Note: the PDK is modified. The flow below ran on ASAP7 with modified .lib files, in which the cells' delays, pin capacitances and power were randomly rescaled. The results are therefore not those of the original ASAP7. The other PDK files (.lef, .gds, wire RC) are unchanged.

[src/rtl/game_timer_bcd_if.sv]
// Control and display bundle between the game FSM / display and the BCD countdown timer.
// The timer side uses the slave modport and the controller side uses the master modport.
interface game_timer_bcd_if #(
  parameter int NUM_DIGITS = 3
);
  logic                    Load;
  logic [4*NUM_DIGITS-1:0] LoadVal;
  logic                    Start;
  logic                    Pause;
  logic [4*NUM_DIGITS-1:0] Digits;
  logic                    Running;
  logic                    Stop;
  logic                    Expired;
  logic                    Warn;

  modport master (
    output Load, LoadVal, Start, Pause,
    input  Digits, Running, Stop, Expired, Warn
  );

  modport slave (
    input  Load, LoadVal, Start, Pause,
    output Digits, Running, Stop, Expired, Warn
  );
endinterface

[src/rtl/game_timer_bcd.sv]
// N-digit BCD countdown timer with a prescaler, load/start/pause control,
// a warning threshold and sticky expiry for the sequence-matching game.
module game_timer_bcd #(
  parameter int NUM_DIGITS = 3,
  parameter int PRESCALE   = 1000,
  parameter int WARN_VAL   = 10
) (
  input  logic             Clk,
  input  logic             Rst,
  game_timer_bcd_if.slave  bus
);
  localparam int DW = 4 * NUM_DIGITS;
  localparam int PW = (PRESCALE > 1) ? $clog2(PRESCALE) : 1;
  localparam logic [PW-1:0] PSC_LAST = PW'(PRESCALE - 1);

  typedef enum logic [1:0] {IDLE, RUN, PAUSE, EXPIRED} state_t;

  state_t        state;
  logic [PW-1:0] psc;
  logic [DW-1:0] digits_q;
  logic          running_q, stop_q, expired_q, warn_q;
  logic [DW-1:0] dec_val, ld_val;

  function automatic logic [DW-1:0] bcd_clamp(input logic [DW-1:0] v);
    logic [DW-1:0] r;
    r = v;
    for (int i = 0; i < NUM_DIGITS; i++)
      if (v[i*4 +: 4] > 4'd9) r[i*4 +: 4] = 4'd9;
    return r;
  endfunction

  // Subtract one unit; a zero digit becomes 9 and passes the borrow upward.
  function automatic logic [DW-1:0] bcd_dec(input logic [DW-1:0] v);
    logic [DW-1:0] r;
    logic          borrow;
    r      = v;
    borrow = 1'b1;
    for (int i = 0; i < NUM_DIGITS; i++) begin
      if (borrow) begin
        if (v[i*4 +: 4] == 4'd0) begin
          r[i*4 +: 4] = 4'd9;
        end else begin
          r[i*4 +: 4] = v[i*4 +: 4] - 4'd1;
          borrow      = 1'b0;
        end
      end
    end
    return r;
  endfunction

  function automatic logic in_warn(input logic [DW-1:0] v);
    int b;
    b = 0;
    for (int i = NUM_DIGITS - 1; i >= 0; i--)
      b = b * 10 + int'(v[i*4 +: 4]);
    return (b > 0) && (b <= WARN_VAL);
  endfunction

  always_comb begin
    dec_val = bcd_dec(digits_q);
    ld_val  = bcd_clamp(bus.LoadVal);
  end

  always_ff @(posedge Clk or posedge Rst) begin
    if (Rst) begin
      state     <= IDLE;
      psc       <= '0;
      digits_q  <= '0;
      running_q <= 1'b0;
      stop_q    <= 1'b0;
      expired_q <= 1'b0;
      warn_q    <= 1'b0;
    end else begin
      expired_q <= 1'b0;
      if (bus.Load) begin
        state     <= IDLE;
        psc       <= '0;
        digits_q  <= ld_val;
        warn_q    <= in_warn(ld_val);
        running_q <= 1'b0;
        stop_q    <= 1'b0;
      end else begin
        case (state)
          IDLE: begin
            if (bus.Start) begin
              if (digits_q == '0) begin
                state     <= EXPIRED;
                stop_q    <= 1'b1;
                expired_q <= 1'b1;
              end else begin
                state     <= RUN;
                psc       <= '0;
                running_q <= 1'b1;
              end
            end
          end
          RUN: begin
            // The pause edge itself does not advance the prescaler.
            if (bus.Pause) begin
              state     <= PAUSE;
              running_q <= 1'b0;
            end else if (psc == PSC_LAST) begin
              psc      <= '0;
              digits_q <= dec_val;
              warn_q   <= in_warn(dec_val);
              if (dec_val == '0) begin
                state     <= EXPIRED;
                running_q <= 1'b0;
                stop_q    <= 1'b1;
                expired_q <= 1'b1;
              end
            end else begin
              psc <= psc + PW'(1);
            end
          end
          PAUSE: begin
            if (bus.Start) begin
              state     <= RUN;
              running_q <= 1'b1;
            end
          end
          EXPIRED: ;
          default: state <= IDLE;
        endcase
      end
    end
  end

  assign bus.Digits  = digits_q;
  assign bus.Running = running_q;
  assign bus.Stop    = stop_q;
  assign bus.Expired = expired_q;
  assign bus.Warn    = warn_q;
endmodule
[src/flat_wrapper.sv]
// flat-port wrapper written by rule: the top's interface ports become plain ports
module game_timer_bcd_flat 
#(
  parameter int NUM_DIGITS = 3,
  parameter int PRESCALE   = 1000,
  parameter int WARN_VAL   = 10
)
  (Clk, Rst, bus_Load, bus_LoadVal, bus_Start, bus_Pause, bus_Digits, bus_Running, bus_Stop, bus_Expired, bus_Warn);
  game_timer_bcd_if #(.NUM_DIGITS(NUM_DIGITS)) bus_i ();
  input  logic Clk;
  input  logic Rst;
  input wire logic [$bits(bus_i.Load)-1:0] bus_Load;
  input wire logic [$bits(bus_i.LoadVal)-1:0] bus_LoadVal;
  input wire logic [$bits(bus_i.Start)-1:0] bus_Start;
  input wire logic [$bits(bus_i.Pause)-1:0] bus_Pause;
  output wire logic [$bits(bus_i.Digits)-1:0] bus_Digits;
  output wire logic [$bits(bus_i.Running)-1:0] bus_Running;
  output wire logic [$bits(bus_i.Stop)-1:0] bus_Stop;
  output wire logic [$bits(bus_i.Expired)-1:0] bus_Expired;
  output wire logic [$bits(bus_i.Warn)-1:0] bus_Warn;
  assign bus_i.Load = bus_Load;
  assign bus_i.LoadVal = bus_LoadVal;
  assign bus_i.Start = bus_Start;
  assign bus_i.Pause = bus_Pause;
  assign bus_Digits = bus_i.Digits;
  assign bus_Running = bus_i.Running;
  assign bus_Stop = bus_i.Stop;
  assign bus_Expired = bus_i.Expired;
  assign bus_Warn = bus_i.Warn;
  game_timer_bcd #(.NUM_DIGITS(NUM_DIGITS), .PRESCALE(PRESCALE), .WARN_VAL(WARN_VAL)) u_core (.Clk(Clk), .Rst(Rst), .bus(bus_i));
endmodule
[config.mk]
export PLATFORM = asap7
export DESIGN_NAME = game_timer_bcd_flat
export DESIGN_NICKNAME = d
export VERILOG_FILES = /design/src/rtl/game_timer_bcd_if.sv /design/src/rtl/game_timer_bcd.sv /design/src/flat_wrapper.sv
export SDC_FILE = /design/constraint.sdc
export NUM_CORES = 1
export LEC_CHECK = 0
export BUFFER_PORTS_ARGS = -buffer_cell BUFx2_ASAP7_75t_R
export CAP_MARGIN = 40
export CORE_MARGIN = 2.5
export CORE_UTILIZATION = 40
export CORNER = TC
export CTS_CLUSTER_SIZE = 14
export DETAILED_ROUTE_END_ITERATION = 10
export PLACE_DENSITY_LB_ADDON = 0.05
export SYNTH_ARGS = -nofsm -noshare
export SYNTH_HDL_FRONTEND = slang
export SYNTH_SLANG_ARGS = --single-unit
export TC_NLDM_LIB_FILES = /design/modified/asap7sc7p5t_AO_RVT_TT_nldm_211120.lib /design/modified/asap7sc7p5t_INVBUF_RVT_TT_nldm_220122.lib /design/modified/asap7sc7p5t_OA_RVT_TT_nldm_211120.lib /design/modified/asap7sc7p5t_SIMPLE_RVT_TT_nldm_211120.lib /design/modified/asap7sc7p5t_SEQ_RVT_TT_nldm_220123.lib
[constraint.sdc]
# times in ps, capacitances in fF
create_clock -name Clk -period 1870 [get_ports Clk]
set_input_delay 93.5 -clock Clk [delete_from_list [all_inputs] [get_ports Clk]]
set_output_delay 93.5 -clock Clk [all_outputs]
set_load 5 [all_outputs]
[asap7_excerpts/config.mk]
# From asap7/config.mk (excerpt)
# A value set with ?= is a default, which the design's own settings replace.
export DONT_USE_CELLS          = *x1p*_ASAP7* *xp*_ASAP7*
export DONT_USE_CELLS          += SDF* ICG*
export MIN_ROUTING_LAYER       ?= M2
export MIN_CLK_ROUTING_LAYER   ?= M4
export MAX_ROUTING_LAYER       ?= M7
[asap7_excerpts/tech.lef]
# From asap7/lef/asap7_tech_1x_201209.lef (excerpt)
LAYER M1
  TYPE ROUTING ;
  DIRECTION VERTICAL ;
  PITCH 0.036 ;
  WIDTH 0.018 ;
END M1
LAYER M2
  TYPE ROUTING ;
  DIRECTION HORIZONTAL ;
  WIDTH 0.018 ;
  PITCH 0.045 0.036 ;
END M2
LAYER M3
  TYPE ROUTING ;
  DIRECTION VERTICAL ;
  PITCH 0.036 ;
  WIDTH 0.018 ;
END M3
LAYER M4
  TYPE ROUTING ;
  DIRECTION HORIZONTAL ;
  PITCH 0.048 ;
  WIDTH 0.024 ;
END M4
LAYER M5
  TYPE ROUTING ;
  DIRECTION VERTICAL ;
  PITCH 0.048 ;
  WIDTH 0.024 ;
END M5
LAYER M6
  TYPE ROUTING ;
  DIRECTION HORIZONTAL ;
  PITCH 0.064 ;
  WIDTH 0.032 ;
END M6
LAYER M7
  TYPE ROUTING ;
  DIRECTION VERTICAL ;
  PITCH 0.064 ;
  WIDTH 0.032 ;
  TYPE ROUTING ;
  DIRECTION VERTICAL ;
END M7
# From asap7/lef/asap7sc7p5t_28_R_1x_220121a.lef (excerpt)
SITE asap7sc7p5t
  CLASS CORE ;
  SIZE 0.054 BY 0.270 ;
END asap7sc7p5t
[asap7_excerpts/setRC.tcl]
# From asap7/setRC.tcl (excerpt)
# Resistance in kohm and capacitance in fF, per um of wire. Final timing uses extracted values instead.
set_layer_rc -layer M2 -resistance 4.62311E-02 -capacitance 1.84542E-01
set_layer_rc -layer M3 -resistance 3.63251E-02 -capacitance 1.53955E-01
set_layer_rc -layer M4 -resistance 2.03083E-02 -capacitance 1.89434E-01
set_layer_rc -layer M5 -resistance 1.93005E-02 -capacitance 1.71593E-01
set_layer_rc -layer M6 -resistance 1.18619E-02 -capacitance 1.76146E-01
set_layer_rc -layer M7 -resistance 1.25311E-02 -capacitance 1.47030E-01
set_wire_rc -signal -resistance 3.23151E-02 -capacitance 1.73323E-01
set_wire_rc -clock -resistance 5.13971E-02 -capacitance 1.44549E-01
[asap7_excerpts/modified/cells.lib]
/* modified .lib (not the original values) */
/* An excerpt, not the whole library; the values are the modified ones that the flow read. Cells:
   for some kinds of gate, the type with the most total area after synthesis (run 1). It also covers
   part of the worst setup path after synthesis (run 1). Delay tables are given for some arcs of
   that path, cut to the rows and columns near its slews and loads. Where several tables fit an
   arc's edges, the slowest sets its delay; tables that set no delay on this path are left out.
   Further tables are examples, with their first few index points only. All files have the units and
   conditions of the first. Other cells, attributes and tables are omitted. */
/* /design/modified/asap7sc7p5t_AO_RVT_TT_nldm_211120.lib (modified) */
library (asap7sc7p5t_AO_RVT_TT_nldm_211120) {
  delay_model : table_lookup;
  capacitive_load_unit (1,ff);
  leakage_power_unit : "1pW";
  time_unit : "1ps";
  voltage_unit : "1V";
  input_threshold_pct_fall : 50;
  input_threshold_pct_rise : 50;
  nom_voltage : 0.7;
  output_threshold_pct_fall : 50;
  output_threshold_pct_rise : 50;
  slew_lower_threshold_pct_fall : 10;
  slew_lower_threshold_pct_rise : 10;
  slew_upper_threshold_pct_fall : 90;
  slew_upper_threshold_pct_rise : 90;
  lu_table_template (delay_template_7x7_x1) {
    variable_1 : input_net_transition;
    variable_2 : total_output_net_capacitance;
  }
  power_lut_template (power_template_7x7_x1) {
    variable_1 : input_transition_time;
    variable_2 : total_output_net_capacitance;
  }
  cell (AO21x1_ASAP7_75t_R) {
    area : 0.08748;
    leakage_power () {
      value : 128.613;
    }
    pin (Y) {
      direction : output;
      function : "(A1 * A2) + (B)";
      max_capacitance : 46.08;
      internal_power () {
        related_pin : "B";
        when : "(!A1 * !A2)";
        rise_power (power_template_7x7_x1) {
          index_1 ("5, 10, 20");
          index_2 ("0.72, 1.44");
          values ( \
            "0.0727718, 0.0756907", \
            "0.0697766, 0.0725306", \
            "0.0668419, 0.069163" \
          );
        }
      }
    }
    pin (A1) {
      direction : input;
      capacitance : 0.600507;
      rise_capacitance : 0.600507;
      fall_capacitance : 0.591277;
    }
    pin (A2) {
      direction : input;
      capacitance : 0.615622;
      rise_capacitance : 0.615622;
      fall_capacitance : 0.615179;
    }
    pin (B) {
      direction : input;
      capacitance : 0.616396;
      rise_capacitance : 0.609671;
      fall_capacitance : 0.616396;
    }
  }
  cell (AO21x2_ASAP7_75t_R) {
    area : 0.10206;
    pin (Y) {
      direction : output;
      function : "(A1 * A2) + (B)";
      max_capacitance : 92.16;
      timing () {
        related_pin : "B";
        timing_sense : positive_unate;
        timing_type : combinational;
        when : "(!A1 * A2)";
        cell_rise (delay_template_7x7_x1) {
          index_1 ("20, 40, 80");
          index_2 ("1.44, 2.88");
          values ( \
            "28.349, 32.8262", \
            "35.3078, 39.7467", \
            "44.668, 49.437" \
          );
        }
      }
    }
    pin (A1) {
      direction : input;
      capacitance : 0.600846;
      rise_capacitance : 0.600846;
      fall_capacitance : 0.592667;
    }
    pin (A2) {
      direction : input;
      capacitance : 0.617544;
      rise_capacitance : 0.617544;
      fall_capacitance : 0.61711;
    }
    pin (B) {
      direction : input;
      capacitance : 0.618242;
      rise_capacitance : 0.610422;
      fall_capacitance : 0.618242;
    }
  }
}
/* /design/modified/asap7sc7p5t_INVBUF_RVT_TT_nldm_220122.lib (modified) */
library (asap7sc7p5t_INVBUF_RVT_TT_nldm_211120) {
  lu_table_template (delay_template_7x7_x1) {
    variable_1 : input_net_transition;
    variable_2 : total_output_net_capacitance;
  }
  cell (BUFx2_ASAP7_75t_R) {
    area : 0.0729;
    leakage_power () {
      value : 118.691;
    }
    pin (Y) {
      direction : output;
      function : "A";
      max_capacitance : 92.16;
    }
    pin (A) {
      direction : input;
      capacitance : 0.411395;
      rise_capacitance : 0.411395;
      fall_capacitance : 0.411357;
    }
  }
  cell (BUFx6f_ASAP7_75t_R) {
    area : 0.1458;
    pin (Y) {
      direction : output;
      function : "A";
      max_capacitance : 184.32;
      timing () {
        related_pin : "A";
        timing_sense : positive_unate;
        timing_type : combinational;
        cell_rise (delay_template_7x7_x1) {
          index_1 ("10, 20, 40, 80");
          index_2 ("2.88, 5.76, 11.52, 23.04");
          values ( \
            "22.1669, 25.4291, 31.1783, 41.9062", \
            "26.6294, 29.8785, 35.6037, 46.322", \
            "33.3589, 36.7074, 42.4956, 53.2675", \
            "42.5349, 46.0405, 51.9294, 62.7152" \
          );
        }
      }
    }
    pin (A) {
      direction : input;
      capacitance : 0.92621;
      rise_capacitance : 0.925301;
      fall_capacitance : 0.92621;
    }
  }
  cell (INVx1_ASAP7_75t_R) {
    area : 0.04374;
    leakage_power () {
      value : 34.788;
    }
    pin (Y) {
      direction : output;
      function : "!A";
      max_capacitance : 46.08;
    }
    pin (A) {
      direction : input;
      capacitance : 0.477345;
      rise_capacitance : 0.477345;
      fall_capacitance : 0.477128;
    }
  }
  cell (INVx2_ASAP7_75t_R) {
    area : 0.05832;
    pin (Y) {
      direction : output;
      function : "!A";
      max_capacitance : 92.16;
      timing () {
        related_pin : "A";
        timing_sense : negative_unate;
        timing_type : combinational;
        cell_fall (delay_template_7x7_x1) {
          index_1 ("10, 20, 40");
          index_2 ("2.88, 5.76");
          values ( \
            "15.9398, 23.5049", \
            "21.0234, 29.3329", \
            "27.985, 39.255" \
          );
        }
      }
    }
    pin (A) {
      direction : input;
      capacitance : 0.918464;
      rise_capacitance : 0.918464;
      fall_capacitance : 0.91754;
    }
  }
}
/* /design/modified/asap7sc7p5t_OA_RVT_TT_nldm_211120.lib (modified) */
library (asap7sc7p5t_OA_RVT_TT_nldm_211120) {
  lu_table_template (delay_template_7x7_x1) {
    variable_1 : input_net_transition;
    variable_2 : total_output_net_capacitance;
  }
  cell (OA211x2_ASAP7_75t_R) {
    area : 0.11664;
    leakage_power () {
      value : 110.912;
    }
    pin (Y) {
      direction : output;
      function : "(A1 * B * C) + (A2 * B * C)";
      max_capacitance : 92.16;
      timing () {
        related_pin : "A1";
        timing_sense : positive_unate;
        timing_type : combinational;
        cell_rise (delay_template_7x7_x1) {
          index_1 ("5, 10, 20");
          index_2 ("1.44, 2.88, 5.76");
          values ( \
            "36.7294, 42.5747, 52.334", \
            "38.6966, 44.5492, 54.297", \
            "43.0178, 48.8493, 58.5683" \
          );
        }
      }
    }
    pin (A1) {
      direction : input;
      capacitance : 0.458806;
      rise_capacitance : 0.454136;
      fall_capacitance : 0.458806;
    }
    pin (A2) {
      direction : input;
      capacitance : 0.485894;
      rise_capacitance : 0.485652;
      fall_capacitance : 0.485894;
    }
    pin (B) {
      direction : input;
      capacitance : 0.370183;
      rise_capacitance : 0.370183;
      fall_capacitance : 0.364296;
    }
    pin (C) {
      direction : input;
      capacitance : 0.380187;
      rise_capacitance : 0.380187;
      fall_capacitance : 0.372105;
    }
  }
}
/* /design/modified/asap7sc7p5t_SIMPLE_RVT_TT_nldm_211120.lib (modified) */
library (asap7sc7p5t_SIMPLE_RVT_TT_nldm_211120) {
  lu_table_template (delay_template_7x7_x1) {
    variable_1 : input_net_transition;
    variable_2 : total_output_net_capacitance;
  }
  power_lut_template (power_template_7x7_x1) {
    variable_1 : input_transition_time;
    variable_2 : total_output_net_capacitance;
  }
  cell (AND2x2_ASAP7_75t_R) {
    area : 0.08748;
    leakage_power () {
      value : 125.82;
    }
    pin (Y) {
      direction : output;
      function : "(A * B)";
      max_capacitance : 92.16;
    }
    pin (A) {
      direction : input;
      capacitance : 0.347995;
      rise_capacitance : 0.347995;
      fall_capacitance : 0.338474;
    }
    pin (B) {
      direction : input;
      capacitance : 0.378952;
      rise_capacitance : 0.378738;
      fall_capacitance : 0.378952;
    }
  }
  cell (AND5x1_ASAP7_75t_R) {
    area : 0.11664;
    pin (Y) {
      direction : output;
      function : "(A * B * C * D * E)";
      max_capacitance : 368.64;
      timing () {
        related_pin : "C";
        timing_sense : positive_unate;
        timing_type : combinational;
        cell_rise (delay_template_7x7_x1) {
          index_1 ("20, 40");
          index_2 ("5.76, 11.52");
          values ( \
            "104.934, 144.709", \
            "111.027, 150.84" \
          );
        }
      }
    }
    pin (A) {
      direction : input;
      capacitance : 0.371127;
      rise_capacitance : 0.369751;
      fall_capacitance : 0.371127;
    }
    pin (B) {
      direction : input;
      capacitance : 0.336717;
      rise_capacitance : 0.336717;
      fall_capacitance : 0.329026;
    }
    pin (C) {
      direction : input;
      capacitance : 0.336048;
      rise_capacitance : 0.336048;
      fall_capacitance : 0.327518;
    }
    pin (D) {
      direction : input;
      capacitance : 0.337085;
      rise_capacitance : 0.337085;
      fall_capacitance : 0.327792;
    }
    pin (E) {
      direction : input;
      capacitance : 0.363617;
      rise_capacitance : 0.363617;
      fall_capacitance : 0.353603;
    }
  }
  cell (FAx1_ASAP7_75t_R) {
    area : 0.20412;
    leakage_power () {
      value : 173.995;
    }
    pin (CON) {
      direction : output;
      function : "(!A * !B) + (!A * !CI) + (!B * !CI)";
      max_capacitance : 46.08;
    }
    pin (SN) {
      direction : output;
      function : "(A * B * !CI) + (A * !B * CI) + (!A * B * CI) + (!A * !B * !CI)";
      max_capacitance : 46.08;
      timing () {
        related_pin : "CON";
        timing_sense : negative_unate;
        timing_type : combinational_rise;
        when : "(!A * !B * CI)";
        cell_rise (delay_template_7x7_x1) {
          index_1 ("20, 40, 80");
          index_2 ("0.72, 1.44, 2.88");
          values ( \
            "23.2589, 29.4474, 41.4716", \
            "30.6245, 38.495, 51.4295", \
            "40.4319, 51.4746, 68.7567" \
          );
        }
      }
    }
    pin (A) {
      direction : input;
      capacitance : 1.53465;
      rise_capacitance : 1.53156;
      fall_capacitance : 1.53465;
    }
    pin (B) {
      direction : input;
      capacitance : 1.67724;
      rise_capacitance : 1.67652;
      fall_capacitance : 1.67724;
    }
    pin (CI) {
      direction : input;
      capacitance : 1.25535;
      rise_capacitance : 1.25353;
      fall_capacitance : 1.25535;
    }
  }
  cell (NAND2x1_ASAP7_75t_R) {
    area : 0.08748;
    leakage_power () {
      value : 122.256;
    }
    pin (Y) {
      direction : output;
      function : "(!A) + (!B)";
      max_capacitance : 46.08;
      timing () {
        related_pin : "A";
        timing_sense : negative_unate;
        timing_type : combinational;
        cell_rise (delay_template_7x7_x1) {
          index_1 ("5, 10, 20");
          index_2 ("0.72, 1.44, 2.88");
          values ( \
            "15.4619, 19.8785, 28.493", \
            "18.0178, 22.5795, 31.1651", \
            "23.4685, 27.9442, 36.6363" \
          );
        }
      }
    }
    pin (A) {
      direction : input;
      capacitance : 0.92087;
      rise_capacitance : 0.92087;
      fall_capacitance : 0.887193;
    }
    pin (B) {
      direction : input;
      capacitance : 0.921008;
      rise_capacitance : 0.919624;
      fall_capacitance : 0.921008;
    }
  }
  cell (NOR2x1_ASAP7_75t_R) {
    area : 0.08748;
    leakage_power () {
      value : 91.0897;
    }
    pin (Y) {
      direction : output;
      function : "(!A * !B)";
      max_capacitance : 46.08;
      timing () {
        related_pin : "B";
        timing_sense : negative_unate;
        timing_type : combinational;
        cell_rise (delay_template_7x7_x1) {
          index_1 ("20, 40, 80");
          index_2 ("0.72, 1.44");
          values ( \
            "15.9613, 20.5728", \
            "20.3783, 26.5381", \
            "25.8704, 34.2654" \
          );
        }
      }
    }
    pin (A) {
      direction : input;
      capacitance : 0.881197;
      rise_capacitance : 0.848094;
      fall_capacitance : 0.881197;
    }
    pin (B) {
      direction : input;
      capacitance : 0.895118;
      rise_capacitance : 0.895118;
      fall_capacitance : 0.892945;
    }
  }
  cell (OR4x1_ASAP7_75t_R) {
    area : 0.10206;
    leakage_power () {
      value : 58.6258;
    }
    pin (Y) {
      direction : output;
      function : "(A) + (B) + (C) + (D)";
      max_capacitance : 46.08;
      timing () {
        related_pin : "B";
        timing_sense : positive_unate;
        timing_type : combinational;
        cell_fall (delay_template_7x7_x1) {
          index_1 ("5, 10, 20, 40");
          index_2 ("0.72, 1.44");
          values ( \
            "56.3143, 62.9863", \
            "57.9825, 64.6718", \
            "61.5595, 68.2309", \
            "69.1701, 75.819" \
          );
        }
      }
    }
    pin (A) {
      direction : input;
      capacitance : 0.423284;
      rise_capacitance : 0.423284;
      fall_capacitance : 0.420674;
    }
    pin (B) {
      direction : input;
      capacitance : 0.391817;
      rise_capacitance : 0.384163;
      fall_capacitance : 0.391817;
    }
    pin (C) {
      direction : input;
      capacitance : 0.388922;
      rise_capacitance : 0.381291;
      fall_capacitance : 0.388922;
    }
    pin (D) {
      direction : input;
      capacitance : 0.402735;
      rise_capacitance : 0.393902;
      fall_capacitance : 0.402735;
    }
  }
  cell (TIEHIx1_ASAP7_75t_R) {
    area : 0.04374;
    leakage_power () {
      value : 0.824223;
    }
    pin (H) {
      direction : output;
      function : "1";
    }
  }
  cell (XNOR2x2_ASAP7_75t_R) {
    area : 0.16038;
    leakage_power () {
      value : 229.441;
    }
    pin (Y) {
      direction : output;
      function : "(A * B) + (!A * !B)";
      max_capacitance : 92.16;
      timing () {
        related_pin : "A";
        timing_sense : negative_unate;
        timing_type : combinational;
        when : "!B";
        cell_fall (delay_template_7x7_x1) {
          index_1 ("80, 160");
          index_2 ("1.44, 2.88, 5.76");
          values ( \
            "81.5493, 87.4645, 97.1754", \
            "96.534, 102.466, 112.128" \
          );
        }
      }
      internal_power () {
        related_pin : "B";
        when : "!A";
        rise_power (power_template_7x7_x1) {
          index_1 ("5, 10");
          index_2 ("1.44, 2.88");
          values ( \
            "0.470103, 0.477628", \
            "0.466303, 0.473515" \
          );
        }
      }
    }
    pin (A) {
      direction : input;
      capacitance : 0.807304;
      rise_capacitance : 0.803766;
      fall_capacitance : 0.807304;
    }
    pin (B) {
      direction : input;
      capacitance : 0.780489;
      rise_capacitance : 0.780489;
      fall_capacitance : 0.693689;
    }
  }
}
/* /design/modified/asap7sc7p5t_SEQ_RVT_TT_nldm_220123.lib (modified) */
library (asap7sc7p5t_SEQ_RVT_TT_nldm_220123) {
  lu_table_template (delay_template_7x7) {
    variable_1 : input_net_transition;
    variable_2 : total_output_net_capacitance;
  }
  power_lut_template (passive_power_template_7x1) {
    variable_1 : input_transition_time;
  }
  cell (DFFASRHQNx1_ASAP7_75t_R) {
    area : 0.37908;
    leakage_power () {
      value : 354.923;
    }
    pin (QN) {
      direction : output;
      function : "IQN";
      max_capacitance : 46.08;
      timing () {
        related_pin : "CLK";
        timing_sense : non_unate;
        timing_type : rising_edge;
        cell_rise (delay_template_7x7) {
          index_1 ("5, 10, 20");
          index_2 ("0.72, 1.44, 2.88");
          values ( \
            "61.0303, 67.2024, 77.3519", \
            "63.0827, 69.2528, 79.4092", \
            "67.0757, 73.2663, 83.4117" \
          );
        }
      }
    }
    pin (CLK) {
      direction : input;
      capacitance : 0.444383;
      rise_capacitance : 0.444383;
      fall_capacitance : 0.442652;
      internal_power () {
        when : "(!D * !RESETN * !SETN * !QN)";
        rise_power (passive_power_template_7x1) {
          index_1 ("5, 10, 20");
          values ( \
            "0.224292, 0.221851, 0.217752" \
          );
        }
      }
    }
    pin (D) {
      direction : input;
      capacitance : 0.539212;
      rise_capacitance : 0.539212;
      fall_capacitance : 0.536405;
    }
    pin (RESETN) {
      direction : input;
      capacitance : 0.710198;
      rise_capacitance : 0.710198;
      fall_capacitance : 0.707831;
    }
    pin (SETN) {
      direction : input;
      capacitance : 1.03627;
      rise_capacitance : 1.03415;
      fall_capacitance : 1.03627;
    }
    ff (IQN,IQNN) {
      clear : "!SETN";
      clocked_on : "CLK";
      next_state : "!D";
      preset : "!RESETN";
    }
  }
}
The following results are with the modified .lib, not the original.
# == The excerpt's cells in the synthesized netlist (run 1) ==
# synth_cell_usage
lib_cell,n,area_um2
DFFASRHQNx1,28,10.614
AO21x1,43,3.762
XNOR2x2,19,3.047
INVx1,46,2.012
BUFx2,27,1.968
NAND2x1,22,1.925
AND2x2,19,1.662
FAx1,8,1.633
OA211x2,14,1.633
OR4x1,13,1.327
NOR2x1,13,1.137
BUFx6f,3,0.437
AND5x1,3,0.350
AO21x2,1,0.102
INVx2,1,0.058
TIEHIx1,1,0.044
other types (27),120,14.274
total,381,45.985

# == Slew, load and delay along the worst setup path after synthesis (run 1) ==
# No wires, ideal clock.
# synth_path_start
path_type,register to register
launch_clk_at_ps,0.0
# synth_arcs
lib_cell,arc,edges,input_transition_ps,load_fF,cell_delay_ps
DFFASRHQNx1,CLK -> QN,rise -> rise,0.0,0.93,60.7
BUFx6f,A -> Y,rise -> rise,25.2,3.79,29.4
AND5x2,C -> Y,rise -> rise,14.0,1.32,67.2
BUFx6f,A -> Y,rise -> rise,28.1,8.33,35.2
AND5x1,C -> Y,rise -> rise,22.8,0.61,70.2
AO21x2,B -> Y,rise -> rise,27.2,1.61,31.4
INVx2,A -> Y,rise -> fall,20.2,3.94,24.1
FAx1,A -> CON,fall -> rise,27.9,1.44,44.9
INVx1,A -> Y,rise -> fall,67.3,1.26,33.0
FAx1,CI -> SN,fall -> rise,37.3,2.98,119.4
XNOR2x2,A -> Y,rise -> fall,130.5,2.83,96.7
NOR2x1,B -> Y,fall -> rise,30.2,1.25,22.2
FAx1,CI -> CON,rise -> fall,29.5,0.95,32.5
FAx1,CON -> SN,fall -> rise,40.5,0.48,28.1
INVx1,A -> Y,rise -> fall,47.2,0.39,19.1
OR4x1,B -> Y,fall -> fall,21.2,0.39,59.0
OR4x1,B -> Y,fall -> fall,19.5,0.42,58.6
OR4x1,A -> Y,fall -> fall,19.5,0.43,54.3
AO32x1,B2 -> Y,fall -> fall,19.6,0.94,46.8
AOI221x1,C -> Y,fall -> rise,18.3,0.54,21.0
# synth_path_end
arrival_time_ps,953.7
required_time_ps,1838.3
slack_ps,884.6

The following results are with the modified .lib, not the original.
==> metrics, run 1 <==
outcome=completed; CP required=1927 ps; Synth Cell Area=46.0 sq um; Reg2Reg Capture Point=u_core.bus.Warn; top post-synthesis cells by area=DFFASRHQNx1 23%, AO21x1 8.2%, XNOR2x2 6.6%; top cell type's share of synthesized area=23.1%; P_int=0.0298 mW; via count=3,333; DRT Pass-1 Iters=3; CTS max path bufs=2; area growth from synthesis to layout=8.12%; WS Path Type=reg -> reg; Avg Cell Area, Syn=0.121 sq um; Peak VDD IR=0.653 mV; M4 usage=1.27%; critical-path maximum fanout=11; TNS Setup=0 ps; Seq/Total Area, Yosys=23.1%; nets@finish=440; final setup fails=0; core area=109 sq um; Final Max Slew Viols=0; Final period util=57.3%; TritonCTS Buffers=3; worst min-delay path class=in -> reg; Initial Utilization=42.1%; Synth cell types=43; Hold Slack=53.2 ps; RSZ-0062 raised after global routing=false; Worst Setup EP=u_core.bus.Warn; combinational share of power=63.7%; DRT Wirelength=961 um; slew at the pin closest to its max-slew limit=275 ps; global route hottest layer=M2; Critical Path Start Type=register; number of global-route vias before repair=3,066; Worst Hold Launch=bus_LoadVal[3]; fill count=626; post-route total power=0.0578 mW; # diodes=0; CTS tree=built; skew final=6.17 ps; antenna-violating nets left=0; H-tree depth=1; sw frac=48.4%; clock root buffer=BUFx4; PortBufs=32; Post-CTS Repair Setup Buffers=0; GR Util All Layers=4.68%; normalized max-slew margin=13.9%; Worst-path clk slew=38 ps; Yosys Warn Count=1; M2 GRT Util=11.2%; Cell Rows=38; die height=15.7 um; CTS resizes=0; first-pass GRT wire length=1550 um; P_sw=0.0280 mW; layout cell share with drive strength beyond 1=32.4%; Overflow after GRT=0; R2R depth=16; largest net degree at the start of global routing=29; Clk pwr share=13.0%; power share of the sequential group=23.4%; IO Count=33; Final GP Congestion=0.546; Hold Fails Final Rpt=0; Final min period=1071 ps; Avg Vias per Cell=6.80; Max Fclk=934 MHz; arrival time worst endpoint=1128 ps; CP Capture Type=register; #FFs+latches synth=28; R2R Setup Slk=799 ps; width of the die=15.7 um; Reg2Reg Launch Point=u_core.bus.Digits[0]; leading area contributor after synthesis=DFFASRHQNx1; CTS Sinks=28; post-detail-place hpwl=767 um; LEAKAGE=31.3 nW; drt initial violations=89; Global Route M3 Usage=9.23%; Clock Latency Late Sink=77 ps; pre-CTS WS=805 ps; final worst slack=799 ps; power density cells=1160 mW/mm^2; Max Cap Viol=0; Cells after Synth=381; WL/cell=1.96 um; DRC viols=0; die area=247 sq um; CTS Hold Bufs=0; Worst setup startpoint=u_core.bus.Digits[0]
worst max-delay path, stage by stage (launching register included):
cell,delay [ps]
DFFASRHQNx1,114
AND5x2,120
AND5x1,89
AO21x2,33
INVx2,25
FAx1,48
INVx1,35
FAx1,129
XNOR2x2,101
NOR2x1,24
FAx1,66
INVx1,21
OR4x1,61
OR4x1,61
OR4x1,55
AO32x1,47
AOI221x1,22
cell usage in the layout (no fill, tap or decap), types with 13 or more instances in the layout:
master	instances
AND2x2	19
AND3x1	19
AO21x1	43
BUFx2	32
DFFASRHQNx1	28
INVx1	45
NAND2x1	22
NOR2x1	13
OA211x2	14
OR2x2	13
OR4x1	13
TIEHIx1	28
XNOR2x2	19
per-stage QoR:
step                cell area, sq um  utilization (%)  instances
floorplan                       47.2                -        408
global placement                49.3             45.2        486
detailed placement              49.3             45.2        486
CTS                             49.7             45.6        490
global route                    49.7             45.6        490
finish                          49.7             45.6        490
Yosys cell counts:
cell,number
NAND3x1,1
OR5x1,1
BUFx2,27
AO31x2,1
AO32x1,2
AO21x2,1
XNOR2x1,1
FAx1,8
MAJx2,2
AND2x4,1
XNOR2x2,19
BUFx6f,3
AOI21x1,12
OR2x2,13
AND5x1,3
AO221x1,2
INVx2,1
XOR2x1,1
OR4x1,13
AND5x2,1
OA21x2,12
NOR2x1,13
OR3x1,8
AND2x2,19
AND4x1,9
OA31x2,1
OAI22x1,4
OAI21x1,7
NOR2x2,1
NOR3x1,2
NAND2x1,22
XOR2x2,10
AND3x1,19
NAND2x2,1
AO22x1,2
AO21x1,43
DFFASRHQNx1,28
INVx1,46
OA211x2,14
TIEHIx1,1
AOI211x1,2
AOI221x1,2
AOI22x1,2
cell families (layout without fill, tap and decap cells):
family	Yosys count	after routing	share of synthesized area [%]
AND/OR/NAND/NOR	127	127	26.4
other	1	28	0.0951
flip-flops	28	28	23.1
buffers and inverters	77	83	9.73
AO/OA/AOI/OAI	107	107	25.7
adder cells (fa/ha/maj)	10	10	4.12
XOR/XNOR	31	31	10.9
per-layer routing:
metal / vias up / routed length (um) / share of wire, %
M1: 1319 / - / -
M2: 1878 / 409 / 43
M3: 113 / 468 / 49
M4: 23 / 64 / 6.7
M5: 0 / 18 / 1.9
M6: 0 / 0 / 0
M7: - / 0 / 0
state kept, by name, summed over array words and instances, names as in the netlist:
name,flops
u_core.psc,10
u_core.bus.Expired,1
u_core.bus.Running,1
u_core.bus.Warn,1
u_core.bus.Stop,1
u_core.bus.Digits,12
u_core.state,2
worst min-delay path by stage:
| stage | end | slack (ps) | cells past startpoint |
|---|---|---|---|
| after floorplan | u_core.bus.Warn | 80 | 1 |
| after global placement | u_core.bus.Running | 83 | 1 |
| after detailed placement | u_core.bus.Running | 84 | 1 |
| after CTS | u_core.bus.Digits[3] | 51 | 2 |
| after global routing | u_core.bus.Digits[3] | 51 | 2 |
| final | u_core.bus.Digits[3] | 53 | 2 |
power groups by stage:
stage / clock network (mW) / logic [mW] / registers, mW
2_1_floorplan: 0 / 0.0342 / 0.0124
3_3_place_gp: 0 / 0.0369 / 0.0138
3_5_place_dp: 0 / 0.0370 / 0.0139
4_1_cts: 0.00781 / 0.0371 / 0.0135
5_1_grt: 0.00834 / 0.0390 / 0.0137
6_report: 0.00750 / 0.0368 / 0.0135
layout make-up:
cell class              count  area (sq um)  area share [%]
clock buffers               3         0.306           0.616
repair buffers             32          2.33            4.69
clock inverters             1        0.0875           0.176
inverters                  47          2.08            4.19
multi-input cells         275          30.9            62.1
well taps                  76          2.22            4.46
flip-flops and latches     28          10.6            21.3
tie cells                  28          1.22            2.46
(Power assumes the default switching activity.)
==> run 2, diff against run 1 <==
Clock period 1870 ps to 1100 ps, I/O delays scaled along.
The following results are with the modified .lib, not the original.
==> run 2 against run 1 <==
  * Clock-buffer cell count is the same
  * Clock skew grew 0.63 ps
  * Maximum frequency grew 2.0%
  * Critical path type unchanged
  * Clock power grew 68%
  * Largest power group unchanged
  * Core utilization grew 0.24 points
  * Combinational power grew 71%
  * Wire length shrank 1.0%
==> metrics, run 2 (synthesis gave the netlist of run 1 again) <==
Final Max Slew Viols=0 (unchanged); DRT Pass-1 Iters=3 (unchanged); TritonCTS Buffers=3 (unchanged); # diodes=0 (unchanged); CTS resizes=0 (unchanged); Final Core Density=45.8% (was 45.6%); Clk pwr share=12.8% (was 13.0%); Final GP Congestion=0.556 (was 0.546); P_int=0.0509 mW (was 0.0298 mW); commonest non-fill, non-tap cell in the layout=INVx1 (unchanged); Critical Path Start Type=register (unchanged); drt initial violations=92 (was 89); core area=109 sq um (unchanged); Multi-input gate area=30.9 sq um (unchanged); CP Capture Type=register (unchanged); Overflow after GRT=0 (unchanged); fill count=591 (was 626); Max Fclk=953 MHz (was 934 MHz); CTS tree=built (unchanged); H-tree depth=1 (unchanged); worst min-delay path class=in -> reg (unchanged); post-detail-place hpwl=767 um (about the same); RSZ-0062 raised after global routing=false (unchanged); CP required=1157 ps (was 1927 ps); CTS Sinks=28 (unchanged); clock root buffer=BUFx4 (unchanged); TNS Setup=0 ps (unchanged); Final period util=95.4% (was 57.3%); PortBufs=32 (unchanged); width of the die=15.7 um (unchanged); Peak VDD IR=0.894 mV (was 0.653 mV); P_sw=0.0474 mW (was 0.0280 mW); Avg Vias per Cell=6.84 (was 6.80); die height=15.7 um (unchanged); layout cell share with drive strength beyond 1=32.9% (was 32.4%); Largest register FFs=12 (unchanged); Worst-path clk slew=38 ps (about the same); CTS Hold Bufs=0 (unchanged); Initial Utilization=42.1% (unchanged); normalized max-slew margin=13.9% (about the same); WS Path Type=reg -> reg (unchanged); outcome=completed (unchanged); slew at the pin closest to its max-slew limit=275 ps (about the same); final setup fails=0 (unchanged); area growth from synthesis to layout=8.69% (was 8.12%); DRC viols=0 (unchanged); nets@finish=443 (was 440); IO Count=33 (unchanged); sw frac=48.2% (was 48.4%); Final min period=1050 ps (was 1071 ps); largest net degree at the start of global routing=29 (unchanged); LEAKAGE=31.6 nW (was 31.3 nW); Cell Rows=38 (unchanged); die area=247 sq um (unchanged); combinational share of power=64.1% (was 63.7%); Reg area=10.6 sq um (unchanged); critical-path maximum fanout=11 (unchanged); Post-CTS Repair Setup Buffers=0 (unchanged); Clock Latency Late Sink=77 ps (about the same); number of global-route vias before repair=3,019 (was 3,066); first-pass GRT wire length=1520 um (was 1550 um); antenna-violating nets left=0 (unchanged); CTS max path bufs=2 (unchanged); Hold Fails Final Rpt=0 (unchanged); DRT Wirelength=951 um (was 961 um); WL/cell=1.93 um (was 1.96 um); power share of the sequential group=23.1% (was 23.4%); skew final=6.81 ps (was 6.17 ps); commonest cells after routing, fill and taps aside=45 x INVx1, 43 x AO21x1, 32 x BUFx2 (unchanged); pre-CTS WS=52.4 ps (was 805 ps); via count=3,370 (was 3,333); final worst slack=50.4 ps (was 799 ps); GR Util All Layers=4.55% (was 4.68%); power density cells=1970 mW/mm^2 (was 1160 mW/mm^2); Max Cap Viol=0 (unchanged); arrival time worst endpoint=1106 ps (was 1128 ps)
==> run 2: cell count changes in the layout (fill, tap and decap cells not counted), sizes merged <==
cell | before | now
BUF | 35 | 38
==> run 2: path summary, 6_finish.rpt <==
kind                       cells past startpoint                   end            startpoint  slack, ps
max                                           16       u_core.bus.Warn  u_core.bus.Digits[1]         50
min                                            2  u_core.bus.Digits[3]        bus_LoadVal[3]         14
max reg2reg                                   16       u_core.bus.Warn  u_core.bus.Digits[1]         50
min reg2reg                                    1    u_core.bus.Running    u_core.bus.Running         83
max in group asynchronous                      2       u_core.bus.Warn                   Rst       1039
min in group asynchronous                      2         u_core.psc[9]                   Rst         18
==> run 2: per-layer routing <==
metal	share of wire, %	track usage (%)	wire (um)	vias up
M1	-	-	-	1326
M2	42	10.9	398	1882
M3	48	8.79	452	134
M4	8.3	1.49	79	28
M5	2.3	0.871	22	0
M6	0	0	0	0
M7	0	0	0	-
==> run 2: power by group through the flow <==
stage	clock network [mW]	registers, mW	logic [mW]
2_1_floorplan	0	0.0211	0.0581
3_3_place_gp	0	0.0233	0.0634
3_5_place_dp	0	0.0233	0.0635
4_1_cts	0.0131	0.0227	0.0636
5_1_grt	0.0140	0.0229	0.0669
6_report	0.0126	0.0227	0.0631
==> run 2: area by class of cell <==
type | count | area share (%)
Tie cell | 28 | 2.45
Multi-Input combinational cell | 275 | 61.7
Timing Repair Buffer | 35 | 5.19
Inverter | 47 | 4.17
Tap cell | 76 | 4.43
Sequential cell | 28 | 21.2
Clock inverter | 1 | 0.175
Clock buffer | 3 | 0.613
==> run 2: per-stage QoR <==
| step | cells | hold WS [ps] | area [sq um] | total power [mW] |
|---|---|---|---|---|
| 5_1_grt | 493 | 13.2 | 50.0 | 0.104 |
| 2_1_floorplan | 408 | 66.8 | 47.2 | 0.0792 |
| 4_1_cts | 493 | 13.6 | 50.0 | 0.0994 |
| 6_report | 493 | 13.7 | 50.0 | 0.0984 |
| 3_3_place_gp | 489 | 83.0 | 49.6 | 0.0867 |
| 3_5_place_dp | 489 | 84.0 | 49.6 | 0.0868 |
==> run 2: worst max-delay path: stages (launching register included) <==
cell         delay, ps
DFFASRHQNx1         98
AND5x2             114
AND5x1              90
AO21x2              34
INVx2               25
FAx1                48
INVx1               35
FAx1               131
XNOR2x2            101
NOR2x1              23
FAx1                64
INVx1               20
OR4x1               61
OR4x1               61
OR4x1               55
AO32x1              47
AOI221x1            22
==> run 3, diff against run 2 <==
Settings changed: RECOVER_POWER set to 50.
The following results are with the modified .lib, not the original.
==> run 3 against run 2 <==
  * Sequential power about the same
  * Die area unchanged
  * Global-route usage did not move
  * Total power about the same
  * Clock skew did not move
  * The flow now finishes with violations (slew limit)
  * Core utilization barely moved
==> metrics, run 3 (synthesis gave the netlist of run 1 again) <==
outcome=complete, but fails checks (was completed); failing checks=slew limit; die height=15.7 um (unchanged); area growth from synthesis to layout=8.66% (was 8.69%); WL/cell=1.93 um (unchanged); post-detail-place hpwl=767 um (unchanged); core area=109 sq um (unchanged); final worst slack=50.4 ps (unchanged); Global Route M3 Usage=8.79% (unchanged); Max Cap Viol=0 (unchanged); M2 GRT Util=10.9% (unchanged); slew at the pin closest to its max-slew limit=387 ps (was 275 ps); Cell Rows=38 (unchanged); CP Capture Type=register (unchanged); Final GP Congestion=0.556 (unchanged); Peak VDD IR=0.894 mV (about the same); arrival time worst endpoint=1106 ps (about the same); critical path's largest stage delay=131 ps (about the same); Post-CTS Repair Setup Buffers=0 (unchanged); commonest cells after routing, fill and taps aside=46 x INVx1, 43 x AO21x1, 32 x BUFx2 (was 45 x INVx1, 43 x AO21x1, 32 x BUFx2); RSZ-0062 raised after global routing=false (unchanged); DRC viols=0 (unchanged); DRT Pass-1 Iters=3 (unchanged); Hold Fails Final Rpt=0 (unchanged); clock root buffer=BUFx4 (unchanged); CTS tree=built (unchanged); WS Path Type=reg -> reg (unchanged); Largest register FFs=12 (unchanged); normalized max-slew margin=-20.9% (was 13.9%); antenna-violating nets left=0 (unchanged); H-tree depth=1 (unchanged); Critical Path Start Type=register (unchanged); GR Util All Layers=4.55% (unchanged); die area=247 sq um (unchanged); via count=3,370 (unchanged); width of the die=15.7 um (unchanged); pre-CTS WS=52.4 ps (unchanged); Avg Vias per Cell=6.84 (unchanged); Final min period=1050 ps (unchanged); skew final=6.81 ps (unchanged); PortBufs=32 (unchanged); Final Max Slew Viols=29 (was 0); power density cells=1970 mW/mm^2 (about the same); nets@finish=443 (unchanged); Worst-path clk slew=38 ps (about the same); DRT Wirelength=951 um (unchanged); # diodes=0 (unchanged); drt initial violations=92 (unchanged); largest net degree at the start of global routing=29 (unchanged); M4 usage=1.49% (unchanged); CP required=1157 ps (about the same); final setup fails=0 (unchanged); LEAKAGE=31.6 nW (about the same); Critical-path top delay cell=FAx1 (unchanged); CTS max path bufs=2 (unchanged); IO Count=33 (unchanged); commonest non-fill, non-tap cell in the layout=INVx1 (unchanged); layout cell share with drive strength beyond 1=32.6% (was 32.9%); Initial Utilization=42.1% (unchanged); CTS Sinks=28 (unchanged); TritonCTS Buffers=3 (unchanged); TNS Setup=0 ps (unchanged); global route hottest layer=M2 (unchanged); critical-path maximum fanout=11 (unchanged); number of global-route vias before repair=3,019 (unchanged); Max Fclk=953 MHz (unchanged); CTS Hold Bufs=0 (unchanged); worst min-delay path class=in -> reg (unchanged); Final Core Density=45.8% (about the same); Overflow after GRT=0 (unchanged); Clock Latency Late Sink=77 ps (about the same); first-pass GRT wire length=1520 um (unchanged); CP cell instances=AND5x2, AND5x1, AO21x2, INVx2, FAx1, INVx1, FAx1, XNOR2x2, NOR2x1, FAx1, INVx1, OR4x1, OR4x1, OR4x1, AO32x1, AOI221x1 (unchanged); Final period util=95.4% (unchanged); fill count=591 (unchanged); CTS resizes=0 (unchanged)
[run 3: cell types whose count changed in the layout (fill, tap and decap cells not counted)]
cell	before	now
INVx2	2	1
INVx1	45	46
[run 3: report_power, final]
group          total (mW)  internal [mW]  leakage [nW]  switching [mW]
combinational      0.0631         0.0282          25.8          0.0349
sequential         0.0227         0.0193          5.47         0.00343
clock              0.0126        0.00347         0.381         0.00913
[run 3: final cells by class]
class	count	area [sq um]	share of cell area (%)
timing repair buffer	35	2.60	5.19
tap	76	2.22	4.44
multi-input combinational	275	30.9	61.7
clock buffer	3	0.306	0.613
inverter	47	2.07	4.14
clock inverter	1	0.0875	0.175
sequential	28	10.6	21.2
tie	28	1.22	2.45
[run 3: through the flow]
step / hold slack, ps / instance area (sq um) / total power [mW] / std cells
after floorplan: 66.8 / 47.2 / 0.0792 / 408
after global placement: 83.0 / 49.6 / 0.0867 / 489
after detailed placement: 84.0 / 49.6 / 0.0868 / 489
after CTS: 13.6 / 50.0 / 0.0994 / 493
after global routing: 13.2 / 50.0 / 0.104 / 493
final: 13.7 / 50.0 / 0.0984 / 493
[run 3: final timing paths]
kind / from / end / slack (ps) / cells past startpoint
max: u_core.bus.Digits[1] / u_core.bus.Warn / 50 / 16
min: bus_LoadVal[3] / u_core.bus.Digits[3] / 14 / 2
max reg2reg: u_core.bus.Digits[1] / u_core.bus.Warn / 50 / 16
min reg2reg: u_core.bus.Running / u_core.bus.Running / 83 / 1
max in group asynchronous: Rst / u_core.bus.Warn / 967 / 2
min in group asynchronous: Rst / u_core.psc[9] / 71 / 2
[run 3: critical path: cells and delay by family (launching register included)]
family                     cells  cell delay, ps
and+or+nand+nor                6             404
adders and majority gates      3             243
AOI/OAI and AO/OA              3             103
xor gates and xnor gates       1             101
DFF                            1              98
buffers and inverters          3              80
[run 3: per-layer routing]
metal	wire length, um	share of wire (%)
M7	0	0
M6	0	0
M5	22	2.3
M4	79	8.3
M3	452	48
M2	398	42
